`src/rtl/sfr_pkg.sv`:
```
// Shared definitions for the SFR bank: per-bit access policies and the
// address window and next-state helpers used by the decode and storage logic.
package sfr_pkg;

    typedef enum logic [1:0] {
        POL_RW  = 2'd0,
        POL_RO  = 2'd1,
        POL_W1C = 2'd2
    } sfr_policy_e;

    // Peripheral set always wins over a CPU clear or write on the same bit.
    function automatic logic sfr_next_bit(
        input sfr_policy_e policy,
        input logic        old,
        input logic        wdata,
        input logic        we,
        input logic        set
    );
        logic nxt;
        nxt = old;
        if (we) begin
            case (policy)
                POL_RW:  nxt = wdata;
                POL_W1C: nxt = old & ~wdata;
                default: nxt = old;
            endcase
        end
        return nxt | set;
    endfunction

    // Wide arithmetic so that BASE+DEPTH cannot wrap for a full address space.
    function automatic logic window_hit(
        input longint unsigned addr,
        input longint unsigned base,
        input longint unsigned depth
    );
        return (addr >= base) && (addr < base + depth);
    endfunction

endpackage

```
`src/rtl/sfr_addr_decode.sv`:
```
// Address window decode for the SFR bank: hit flag, register index and
// one-hot select, shared by the read and write paths.
module sfr_addr_decode
    import sfr_pkg::*;
#(
    parameter int unsigned ADDR_W = 8,
    parameter int unsigned BASE   = 'h80,
    parameter int unsigned DEPTH  = 16,
    parameter int unsigned IDX_W  = (DEPTH > 1) ? $clog2(DEPTH) : 1
) (
    input  logic [ADDR_W-1:0] addr,
    output logic              hit,
    output logic [IDX_W-1:0]  idx,
    output logic [DEPTH-1:0]  sel
);

    logic [ADDR_W-1:0] offset;

    // The index is only narrowed after the full-width hit test.
    always_comb begin
        hit    = window_hit(64'(addr), 64'(BASE), 64'(DEPTH));
        offset = addr - ADDR_W'(BASE);
        idx    = offset[IDX_W-1:0];
        sel    = '0;
        for (int unsigned i = 0; i < DEPTH; i++) begin
            sel[i] = hit && (offset == ADDR_W'(i));
        end
    end

endmodule

```
`src/rtl/sfr_bank.sv`:
```
// Parametrised SFR bank on the DW8051 SFR bus: per-bit RW/RO/W1C policy,
// peripheral status-set merge, registered read path and access strobes.
module sfr_bank
    import sfr_pkg::*;
#(
    parameter int unsigned               DATA_W    = 8,
    parameter int unsigned               ADDR_W    = 8,
    parameter int unsigned               BASE      = 'h80,
    parameter int unsigned               DEPTH     = 16,
    parameter logic [DEPTH*DATA_W-1:0]   RESET_VAL = '0,
    parameter logic [DEPTH*DATA_W-1:0]   RO_MASK   = '0,
    parameter logic [DEPTH*DATA_W-1:0]   W1C_MASK  = '0
) (
    input  logic                      clk,
    input  logic                      rst,
    input  logic [ADDR_W-1:0]         addr,
    input  logic [DATA_W-1:0]         data_out,
    output logic [DATA_W-1:0]         data_in,
    input  logic                      wr_n,
    input  logic                      rd_n,
    output logic                      rd_valid,
    input  logic [DEPTH*DATA_W-1:0]   hw_set,
    output logic [DEPTH*DATA_W-1:0]   regs_q,
    output logic [DEPTH-1:0]          wr_strb,
    output logic [DEPTH-1:0]          rd_strb
);

    localparam int unsigned IDX_W = (DEPTH > 1) ? $clog2(DEPTH) : 1;

    logic                    hit;
    logic [IDX_W-1:0]        idx;
    logic [DEPTH-1:0]        sel;
    logic [DEPTH-1:0]        we_sel;
    logic [DEPTH*DATA_W-1:0] regs;
    logic [DEPTH*DATA_W-1:0] regs_next;
    logic [DATA_W-1:0]       reg_arr [DEPTH];

    sfr_addr_decode #(
        .ADDR_W (ADDR_W),
        .BASE   (BASE),
        .DEPTH  (DEPTH),
        .IDX_W  (IDX_W)
    ) u_decode (
        .addr   (addr),
        .hit    (hit),
        .idx    (idx),
        .sel    (sel)
    );

    assign we_sel = wr_n ? '0 : sel;
    assign regs_q = regs;

    // Policy is resolved per bit at elaboration; RO masks out W1C.
    for (genvar r = 0; r < DEPTH; r++) begin : g_reg
        assign reg_arr[r] = regs[r*DATA_W +: DATA_W];
        for (genvar b = 0; b < DATA_W; b++) begin : g_bit
            localparam int unsigned K   = r*DATA_W + b;
            localparam sfr_policy_e POL = RO_MASK[K]  ? POL_RO  :
                                          W1C_MASK[K] ? POL_W1C : POL_RW;
            assign regs_next[K] = sfr_next_bit(POL, regs[K], data_out[b],
                                               we_sel[r], hw_set[K]);
        end
    end

    always_ff @(posedge clk) begin
        if (rst) begin
            regs     <= RESET_VAL;
            data_in  <= '0;
            rd_valid <= 1'b0;
            wr_strb  <= '0;
            rd_strb  <= '0;
        end else begin
            regs     <= regs_next;
            wr_strb  <= we_sel;
            rd_strb  <= rd_n ? '0 : sel;
            rd_valid <= 1'b0;
            if (!rd_n) begin
                if (hit) begin
                    data_in  <= reg_arr[idx];
                    rd_valid <= 1'b1;
                end else begin
                    data_in  <= '0;
                end
            end
        end
    end

endmodule

```
`config.mk`:
```
export PLATFORM = asap7
export DESIGN_NAME = sfr_bank
export DESIGN_NICKNAME = d
export VERILOG_FILES = /design/src/rtl/sfr_pkg.sv /design/src/rtl/sfr_addr_decode.sv /design/src/rtl/sfr_bank.sv
export SDC_FILE = /design/constraint.sdc
export NUM_CORES = 1
export LEC_CHECK = 0
export ABC_AREA = 1
export BUFFER_PORTS_ARGS = -buffer_cell BUFx2_ASAP7_75t_R
export CAP_MARGIN = 20
export CORE_MARGIN = 3
export CORE_UTILIZATION = 40
export CORNER = TC
export DETAILED_ROUTE_END_ITERATION = 8
export MAX_ROUTING_LAYER = M5
export PLACE_DENSITY = 0.76
export SETUP_SLACK_MARGIN = 2.0
export SLEW_MARGIN = 5
export SYNTH_ARGS = -nofsm -noshare
export SYNTH_HDL_FRONTEND = slang
export SYNTH_SLANG_ARGS = --single-unit
```
`constraint.sdc`:
```
# times in ps, capacitances in fF
create_clock -name clk -period 580 [get_ports clk]
set_input_delay 87 -clock clk [delete_from_list [all_inputs] [get_ports clk]]
set_output_delay 87 -clock clk [all_outputs]
set_load 0.5 [all_outputs]
```
==> out/metrics.csv, run 1 <==
stage,metric,value,unit
outcome,status,"finished, final reports clean",
flow_run,Max-Cap Viols,0,
route,DR WL M4,662,µm
layout,fraction of layout cells with a size suffix above 1,28.6,%
sta,Fin. Hold Viols,0,
yosys,XOR/XNOR Fraction of Synth Area,0,%
route,final wirelength,5100,µm
yosys,largest family of logic cells by synthesized area,compound AO/OA/AOI/OAI gates,
layout,Layout fillers,1911,
placement,Port-buffer cells,316,
sta,RSZ-0062 raised after global routing,false,
cts,clk sinks,169,
worst_setup_path,WS Path Type,input pin to register,
sta,Slew Limit Fails,0,
sta,Finish-stage setup viols,0,
yosys,post-synthesis adder-cell area fraction,0,%
cts,CTS tree,done,
layout,Area Growth Syn to Fin,20.2,%
route,initial DRC count,117,
global_route,total track usage,12.4,%
yosys,"FF+latch count, synth",169,
worst_setup_path,Critical Path AT,392,ps
route,WL per Instance,3.11,µm
yosys,Syn Nets,1357,
placement,Place WS,184,ps
route,highest metal used,M5,
floorplanning,# IOs,317,
worst_setup_path,Critical Path Sink Type,register,
yosys,sequential fraction of the synthesis area,33.8,%
route,vias,11600,
route,DR WL M3,2400,µm
floorplanning,Rows,69,
placement,placed cells,1607,
floorplanning,Initial Util,41.1,%
worst_setup_path,crit-path max FO,17,
global_route,pin count of the biggest net entering global routing,65,
power_and_ir_drop,Lkg Pwr,0.141,µW
route,TritonRoute pass-1 iters,4,
cts,Worst-path clk slew,20,ps
power_and_ir_drop,VDD IR max,2880,µV
sta,Slew HR,32.2,%
yosys,Synth cell types,26,
cts,cts repair resizes,0,
worst_setup_path,CP most frequent cell,NOR2x1,
global_route,grt total ovfl,0,
layout,Non-Filler Instances,1639,
yosys,top-area cell type share of the netlist area,33.8,%
route,Final ANT Viol Nets,0,
yosys,YS warnings,1,
route,Vias/cell,7.07,
floorplanning,die span in y,25.1,µm
route,M2 WL,1730,µm
sta,f_max,3.11,GHz
cts,Post-CTS Setup Inserts,0,
worst_setup_path,slowest CP cell,NOR2x1,
cts,CTS max path bufs,2,
power_and_ir_drop,P per Cell Area,5200,nW/µm²
sta,Tightest Pin Transition,217,ps
placement,RD Place Congestion,0.619,
yosys,Synth top cells by count,"AOI21x1, NAND2x1, INVx1",
yosys,Compound-Gate Fraction of Synth Area,31.1,%
floorplanning,core region area,355,µm²
worst_setup_path,"Critical Path, Cell by Cell",BUFx2 -> INVx2 -> NOR2x2 -> NAND2x2 -> NOR2x1 -> NAND2x2 -> NOR2x1 -> NOR2x1 -> AOI21x1,
yosys,ys flop type,DFFHQNx1,
sta,Fin Clk Skew,6.22,ps
layout,diode count,0,
cts,worst skew pair latency,89,ps
cts,CTS Root Cell,BUFx4,
yosys,Mapped Area,146,µm²
sta,"Worst Setup Slack, final",258,ps
worst_setup_path,crit-path max cell delay,82,ps
worst_setup_path,Worst setup SP type,input pin,
yosys,most frequent cell after synthesis,AOI21x1,
yosys,top area cells in the synthesized netlist,"DFFHQNx1, AOI21x1, NAND2x1",
cts,hold_buf cts,0,
floorplanning,Die X,25.1,µm
cts,H-tree depth,4,
yosys,synthesized instance count,1209,
hold_path,Hold Path Class,input pin to register,
layout,nets,1636,
route,DRC errors left,0,
yosys,synthesized-area fraction occupied by and/or/nand/nor cells,24.2,%
cts,CTS Buf Count,17,
floorplanning,Die Footprint,630,µm²
worst_setup_path,critical path required time,651,ps
sta,Tcrit/Tclk final,55.4,%
yosys,Synth area leader,DFFHQNx1,
global_route,vias in the first global route,10600,
sta,TNS Setup,0,ps
yosys,average size of a mapped cell,0.121,µm²
sta,crit path time final,322,ps
yosys,asr flop ratio synth,0,%
global_route,first-pass GRT wire length,7150,µm
placement,post-DP HPWL,4150,µm
[logic make-up (layout without fill, tap and decap cells)]
kind of cell / Yosys count / after routing
AO/OA/AOI/OAI: 391 / 391
AND/OR/NAND/NOR: 365 / 365
flip-flops: 169 / 169
buffers and inverters: 284 / 576
[flip-flops by register name, indices dropped and copies added, names as in the netlist]
name,flops
data_in,8
rd_strb,16
rd_valid,1
regs_q,128
wr_strb,16
[critical path: cells and delay by family]
| family | cells | cell delay, ps |
|---|---|---|
| compound gates | 1 | 11 |
| buf+inv | 2 | 26 |
| simple gates | 6 | 250 |
[layout make-up]
type                    instances  area, µm²  share of cell area [%]
repair buffers                326       24.1                    13.8
inverters                     218       10.1                    5.76
multi-input cells             756       80.7                    46.1
clock buffers                  26       5.96                    3.40
clock inverters                 6       1.02                   0.582
flip-flops and latches        169       49.3                    28.1
well taps                     138       4.02                    2.30
[stage by stage]
step | total power (µW) | hold WS (ps) | cell area (µm²) | util, %
6_report | 912 | 15.5 | 175 | 49.4
5_1_grt | 933 | 10.2 | 175 | 49.4
4_1_cts | 915 | 12.4 | 175 | 49.4
3_5_place_dp | 555 | 65.2 | 168 | 47.4
3_3_place_gp | 553 | 64.6 | 168 | 47.4
2_1_floorplan | 495 | 62.6 | 146 | -
[cells in the final DEF, fill, tap and decap left out, types with 2 or more instances in the layout]
master and n:
NOR2x1 44, DFFHQNx1 169, OAI21x1 85, BUFx24 4, NAND2x2 17, NAND2x1 234, BUFx6f 3, OR3x1 8
INVx5 9, AND3x1 7, INVx3 3, INVx1 201, NAND3x1 15, AND2x4 3, AOI21x1 298, BUFx4f 2
BUFx3 8, AND2x2 17, NOR2x2 16, INVx2 8, BUFx10 19, CKINVDCx5p33 2, BUFx2 314, AO21x1 8
AND4x1 3
[power by group]
part	internal, µW	switching (µW)
Clock	223	147
Sequential	359	7.79
Combinational	64.5	111
[path summary, 6_finish.rpt]
check | from | endpoint | slack (ps) | cells past startpoint
max | addr[7] | regs_q[93] | 258 | 9
min | hw_set[7] | regs_q[7] | 16 | 3
max reg2reg | regs_q[30] | data_in[6] | 378 | 7
min reg2reg | data_in[2] | data_in[2] | 65 | 2
[per-layer routing]
metal	vias to the layer above	global-route usage, %
M7	-	-
M6	0	-
M5	0	3.57
M4	199	5.03
M3	822	18.9
M2	6231	18.9
M1	4339	-
No activity file was read; power rests on OpenSTA's default activity.
==> run 2, diff against run 1 <==
- PLACE_DENSITY: 0.76 -> 0.78
- clock period: 580 -> 270 ps (I/O delays scaled with it)
==> out/metrics.csv, run 2 (synthesized netlist as in run 1, its figures left out) <==
stage,metric,value,unit
outcome,status,"finished, final reports clean",
route,TritonRoute pass-1 iters,4,
floorplanning,Die X,25.1,µm
worst_setup_path,CP top delay family,flip-flops,
power_and_ir_drop,P per Cell Area,10300,nW/µm²
worst_setup_path,Critical Path Sink Type,output port,
sta,Slew HR,11.9,%
route,Vias/cell,6.73,
layout,"commonest non-fill, non-tap cell in the layout",BUFx2,
sta,Finish-stage setup viols,0,
sta,Slew Limit Fails,0,
power_and_ir_drop,Lkg Pwr,0.171,µW
cts,Post-CTS Setup Inserts,0,
cts,cts repair resizes,0,
placement,RD Place Congestion,0.658,
cts,CTS Root Cell,BUFx4,
cts,clk sinks,169,
cts,H-tree depth,4,
power_and_ir_drop,VDD IR max,5110,µV
placement,post-DP HPWL,4240,µm
floorplanning,Initial Util,41.1,%
layout,max reg flops,128,
sta,Fin. Hold Viols,0,
cts,CTS tree,done,
placement,Port-buffer cells,316,
sta,crit path time final,237,ps
worst_setup_path,"Critical Path, Cell by Cell",INVx1 -> BUFx2,
layout,fraction of layout cells with a size suffix above 1,41.8,%
worst_setup_path,R2R depth,7,
route,DR WL M4,682,µm
layout,Layout fillers,1767,
global_route,pin count of the biggest net entering global routing,57,
cts,CTS Buf Count,17,
floorplanning,core region area,355,µm²
route,WL per Instance,2.79,µm
layout,most frequent cells in the layout,"BUFx2, AOI21x1, NAND2x1, INVx1, DFFHQNx1",
global_route,total track usage,13.3,%
worst_setup_path,Worst setup SP type,register,
route,DRC errors left,0,
worst_setup_path,worst path bufs/invs,2,
layout,nets,1977,
worst_setup_path,Crit path depth,2,
cts,CTS max path bufs,2,
route,M2 WL,1870,µm
sta,RSZ-0062 raised after global routing,false,
route,final wirelength,5530,µm
global_route,first-pass GRT wire length,7850,µm
sta,f_max,4.22,GHz
worst_setup_path,Critical Path AT,196,ps
hold_path,min-delay src,data_out[0],
layout,Area Growth Syn to Fin,38.4,%
floorplanning,die span in y,25.1,µm
sta,TNS Setup,0,ps
flow_run,Max-Cap Viols,0,
layout,Non-Filler Instances,1980,
cts,Worst-path clk slew,18,ps
route,vias,13300,
route,DR WL M3,2680,µm
floorplanning,Die Footprint,630,µm²
worst_setup_path,reg2reg start,regs_q[27],
worst_setup_path,CP startpoint,regs_q[14],
sta,Fin Clk Skew,6.00,ps
worst_setup_path,WS Path Type,register to output port,
route,Final ANT Viol Nets,0,
route,initial DRC count,150,
layout,diode count,0,
cts,worst skew pair latency,89,ps
placement,placed cells,1654,
sta,Tightest Pin Transition,282,ps
floorplanning,Rows,69,
hold_path,hold path depth,3,
worst_setup_path,slowest CP cell,DFFHQNx1,
cts,hold_buf cts,277,
global_route,vias in the first global route,12400,
floorplanning,# IOs,317,
worst_setup_path,flop-to-flop setup slack,79,ps
worst_setup_path,critical path required time,230,ps
worst_setup_path,crit-path max FO,2,
sta,Tcrit/Tclk final,87.8,%
worst_setup_path,crit-path max cell delay,57,ps
hold_path,Hold Path Class,input pin to register,
global_route,grt total ovfl,0,
[run 2: cell count changes in the layout (fill, tap and decap cells not counted), sizes merged]
cell	change
INV	+1
BUF	+341
CKINVDC	-1
[run 2: routing by layer]
metal  vias to the layer above  GRT usage (%)  share of wire, %
M4                         206           4.39                12
M5                           0           3.58               5.4
M3                         972           21.0                48
M6                           0              -                 0
M2                        7129           20.8                34
M7                           -              -                 0
M1                        5021              -                 -
[run 2: layout make-up]
cell class | count | area [µm²] | area share [%]
tap | 138 | 4.02 | 1.99
multi-input combinational | 756 | 80.7 | 40.0
clock buffer | 26 | 6.20 | 3.07
timing repair buffer | 667 | 50.7 | 25.1
clock inverter | 6 | 0.802 | 0.397
sequential | 169 | 49.3 | 24.4
inverter | 218 | 10.1 | 5.01
[run 2: path summary, 6_finish.rpt]
check / endpoint
worst min-delay path: regs_q[48]
worst max register to register: data_in[3]
worst max-delay path: regs_q[14]
worst min register to register: data_in[7]
[run 2: worst min-delay path, stage by stage]
cell and delay, ps:
BUFx2 32, NAND2x1 23, AOI21x1 10
[run 2: report_power, final]
group | switching [µW] | total [µW] | leakage [µW] | internal, µW
clock network | 320 | 820 | 0.0102 | 500
registers | 17.1 | 788 | 0.0383 | 771
logic | 264 | 467 | 0.123 | 203
[run 2: per-stage QoR]
step                total power [µW]  instance area [µm²]  util, %  hold WS (ps)  setup slack, ps
floorplan                       1060                  146        -          45.3             29.3
global placement                1200                  173     48.8          64.0             11.1
detailed placement              1200                  173     48.8          64.1             8.94
CTS                             2070                  201     56.5         0.235             29.6
global route                    2120                  202     56.8        0.0165             21.8
finish                          2070                  202     56.8          4.39             33.0
==> run 3, diff against run 2 <==
- PLACE_DENSITY: 0.78 -> 0.79
- SYNTH_HIERARCHICAL: unset -> 1
- SYNTH_MINIMUM_KEEP_SIZE: unset -> 0
==> out/metrics.csv, run 3 <==
stage,metric,value,unit
cts,CTS Buf Count,17,
global_route,total track usage,12.3,%
power_and_ir_drop,P per Cell Area,11300,nW/µm²
layout,Reg area,49.3,µm²
layout,Area Growth Syn to Fin,32.1,%
sta,Slew HR,49.8,%
route,vias,11900,
cts,CTS max path bufs,2,
power_and_ir_drop,Psw,538,µW
layout,nets,1785,
floorplanning,Initial Util,40.9,%
cts,Post-CTS Setup Inserts,0,
route,DR WL M4,715,µm
worst_setup_path,Critical Path AT,196,ps
sta,TNS Setup,0,ps
yosys,Synth cell types,26,
worst_setup_path,CP top delay family,flip-flops,
global_route,vias in the first global route,10700,
sta,f_max,4.23,GHz
floorplanning,Die X,24.4,µm
power_and_ir_drop,VDD IR max,3970,µV
sta,hold slack final,5.15,ps
worst_setup_path,Critical Path Sink Type,output port,
power_and_ir_drop,switching share of total power,26.6,%
layout,Layout fillers,1691,
route,DR WL M3,2030,µm
placement,Port-buffer cells,316,
sta,Tightest Pin Transition,161,ps
cts,H-tree depth,4,
worst_setup_path,slowest CP cell,DFFHQNx1,
floorplanning,die span in y,24.4,µm
worst_setup_path,critical path required time,230,ps
yosys,Synth top cells by count,"AO21x1, INVx1, DFFHQNx1",
cts,CTS tree,done,
placement,post-DP HPWL,3790,µm
floorplanning,Rows,67,
hold_path,Hold Path Class,input pin to register,
layout,diode count,0,
power_and_ir_drop,clock power share,39.4,%
route,initial DRC count,261,
floorplanning,Die Footprint,597,µm²
sta,RSZ-0062 raised after global routing,false,
floorplanning,# IOs,317,
sta,Finish-stage setup viols,0,
worst_setup_path,Worst setup SP type,register,
placement,RD Place Congestion,0.617,
hold_path,hold path depth,4,
power_and_ir_drop,Int Pwr,1490,µW
route,final wirelength,4820,µm
cts,worst skew pair latency,88,ps
yosys,"FF+latch count, synth",169,
yosys,asr flop ratio synth,0,%
sta,crit path time final,236,ps
worst_setup_path,crit-path max FO,2,
route,TritonRoute pass-1 iters,4,
layout,"commonest non-fill, non-tap cell in the layout",BUFx2,
power_and_ir_drop,Combinational Power Share,21.0,%
outcome,status,"finished, final reports clean",
yosys,Syn Nets,1303,
route,WL per Instance,2.70,µm
worst_setup_path,"Critical Path, Cell by Cell",INVx1 -> BUFx2,
yosys,average size of a mapped cell,0.118,µm²
cts,Worst-path clk slew,17,ps
sta,Tcrit/Tclk final,87.6,%
layout,area of the multi-input gates,69.2,µm²
layout,max reg flops,128,
floorplanning,core region area,332,µm²
global_route,grt total ovfl,0,
layout,fraction of layout cells with a size suffix above 1,47.0,%
sta,Fin. Hold Viols,0,
yosys,YS warnings,33,
flow_run,Max-Cap Viols,0,
route,Final ANT Viol Nets,0,
worst_setup_path,WS Path Type,register to output port,
power_and_ir_drop,sequential share of power,39.5,%
yosys,top-area cell type share of the netlist area,36.3,%
route,M2 WL,1760,µm
cts,CTS Root Cell,BUFx4,
global_route,first-pass GRT wire length,6750,µm
worst_setup_path,crit-path max cell delay,62,ps
power_and_ir_drop,Lkg Pwr,0.156,µW
yosys,top area cells in the synthesized netlist,"DFFHQNx1, AO21x1, NOR2x1",
route,DRC errors left,0,
sta,Fin Clk Skew,5.91,ps
layout,most frequent cells in the layout,"BUFx2, INVx1, AO21x1, DFFHQNx1, NOR2x1",
worst_setup_path,Crit path depth,2,
route,Vias/cell,6.69,
sta,Slew Limit Fails,0,
yosys,Synth area leader,DFFHQNx1,
yosys,synthesized instance count,1155,
worst_setup_path,worst path bufs/invs,2,
cts,clk sinks,169,
yosys,Mapped Area,136,µm²
yosys,ys flop type,DFFHQNx1,
yosys,sequential fraction of the synthesis area,36.3,%
global_route,pin count of the biggest net entering global routing,84,
worst_setup_path,R2R depth,6,
run 3: cell types whose count changed in the layout (fill, tap and decap cells not counted), moves of 21 or more:
cell / before / now
AND2x2: 17 / 79
AND3x1: 7 / 33
AO21x1: 8 / 180
AOI21x1: 298 / 17
BUFx2: 608 / 475
INVx1: 201 / 180
NAND2x1: 234 / 43
NOR2x1: 44 / 150
OA21x2: 0 / 95
run 3: power by group through the flow:
stage	combinational (µW)	sequential, µW	clock (µW)
floorplan	265	820	0
global placement	382	825	0
detailed placement	385	825	0
CTS	422	802	802
global route	447	802	825
finish	426	801	799
run 3: cell type report:
class / instances / area share, %
timing repair buffer: 535 / 22.9
clock inverter: 6 / 0.577
multi-input combinational: 720 / 38.6
tap: 134 / 2.18
inverter: 194 / 4.97
clock buffer: 25 / 3.36
sequential: 169 / 27.5
run 3: what timing repair did:
action                    4_1_cts  5_1_grt
resized for setup               0        0
hold endpoints to repair       93       16
hold buffers                  143       16
run 3: tightest hold or removal path, cell delays in order:
cell    delay [ps]
BUFx2           15
AO21x1          17
AO21x1          16
AND2x2          17
run 3: cells by family (layout without fill, tap and decap cells):
group / count (synthesis) / in the layout / share of synthesized area (%)
and+or+nand+nor: 334 / 334 / 22.4
AOI/OAI and AO/OA: 386 / 386 / 28.6
buffers and inverters: 266 / 760 / 12.8
DFF: 169 / 169 / 36.3
run 3: path summary, 6_finish.rpt:
path | start | end | slack [ps]
setup / recovery | regs_q[49] | regs_q[49] | 34
hold / removal | hw_set[113] | regs_q[113] | 5
setup reg to reg | regs_q[109] | data_in[5] | 78
hold reg to reg | data_in[3] | data_in[3] | 65
run 3: metal layers:
metal | vias up | track usage, % | share of wire [%]
M7 | - | - | 0
M6 | 0 | - | 0
M5 | 0 | 3.73 | 6.5
M4 | 198 | 5.45 | 15
M3 | 936 | 17.0 | 42
M2 | 6184 | 20.4 | 37
M1 | 4610 | - | -
run 3: per-stage QoR:
stage	cells	cell area (µm²)	worst slack, ps	utilization [%]	total power, µW
2_1_floorplan	1155	136	8.51	-	1090
3_3_place_gp	1593	161	-16.0	48.4	1210
3_5_place_dp	1593	161	-19.8	48.4	1210
4_1_cts	1767	178	31.0	53.7	2030
5_1_grt	1783	179	23.1	54.0	2070
6_report	1783	179	33.5	54.0	2030
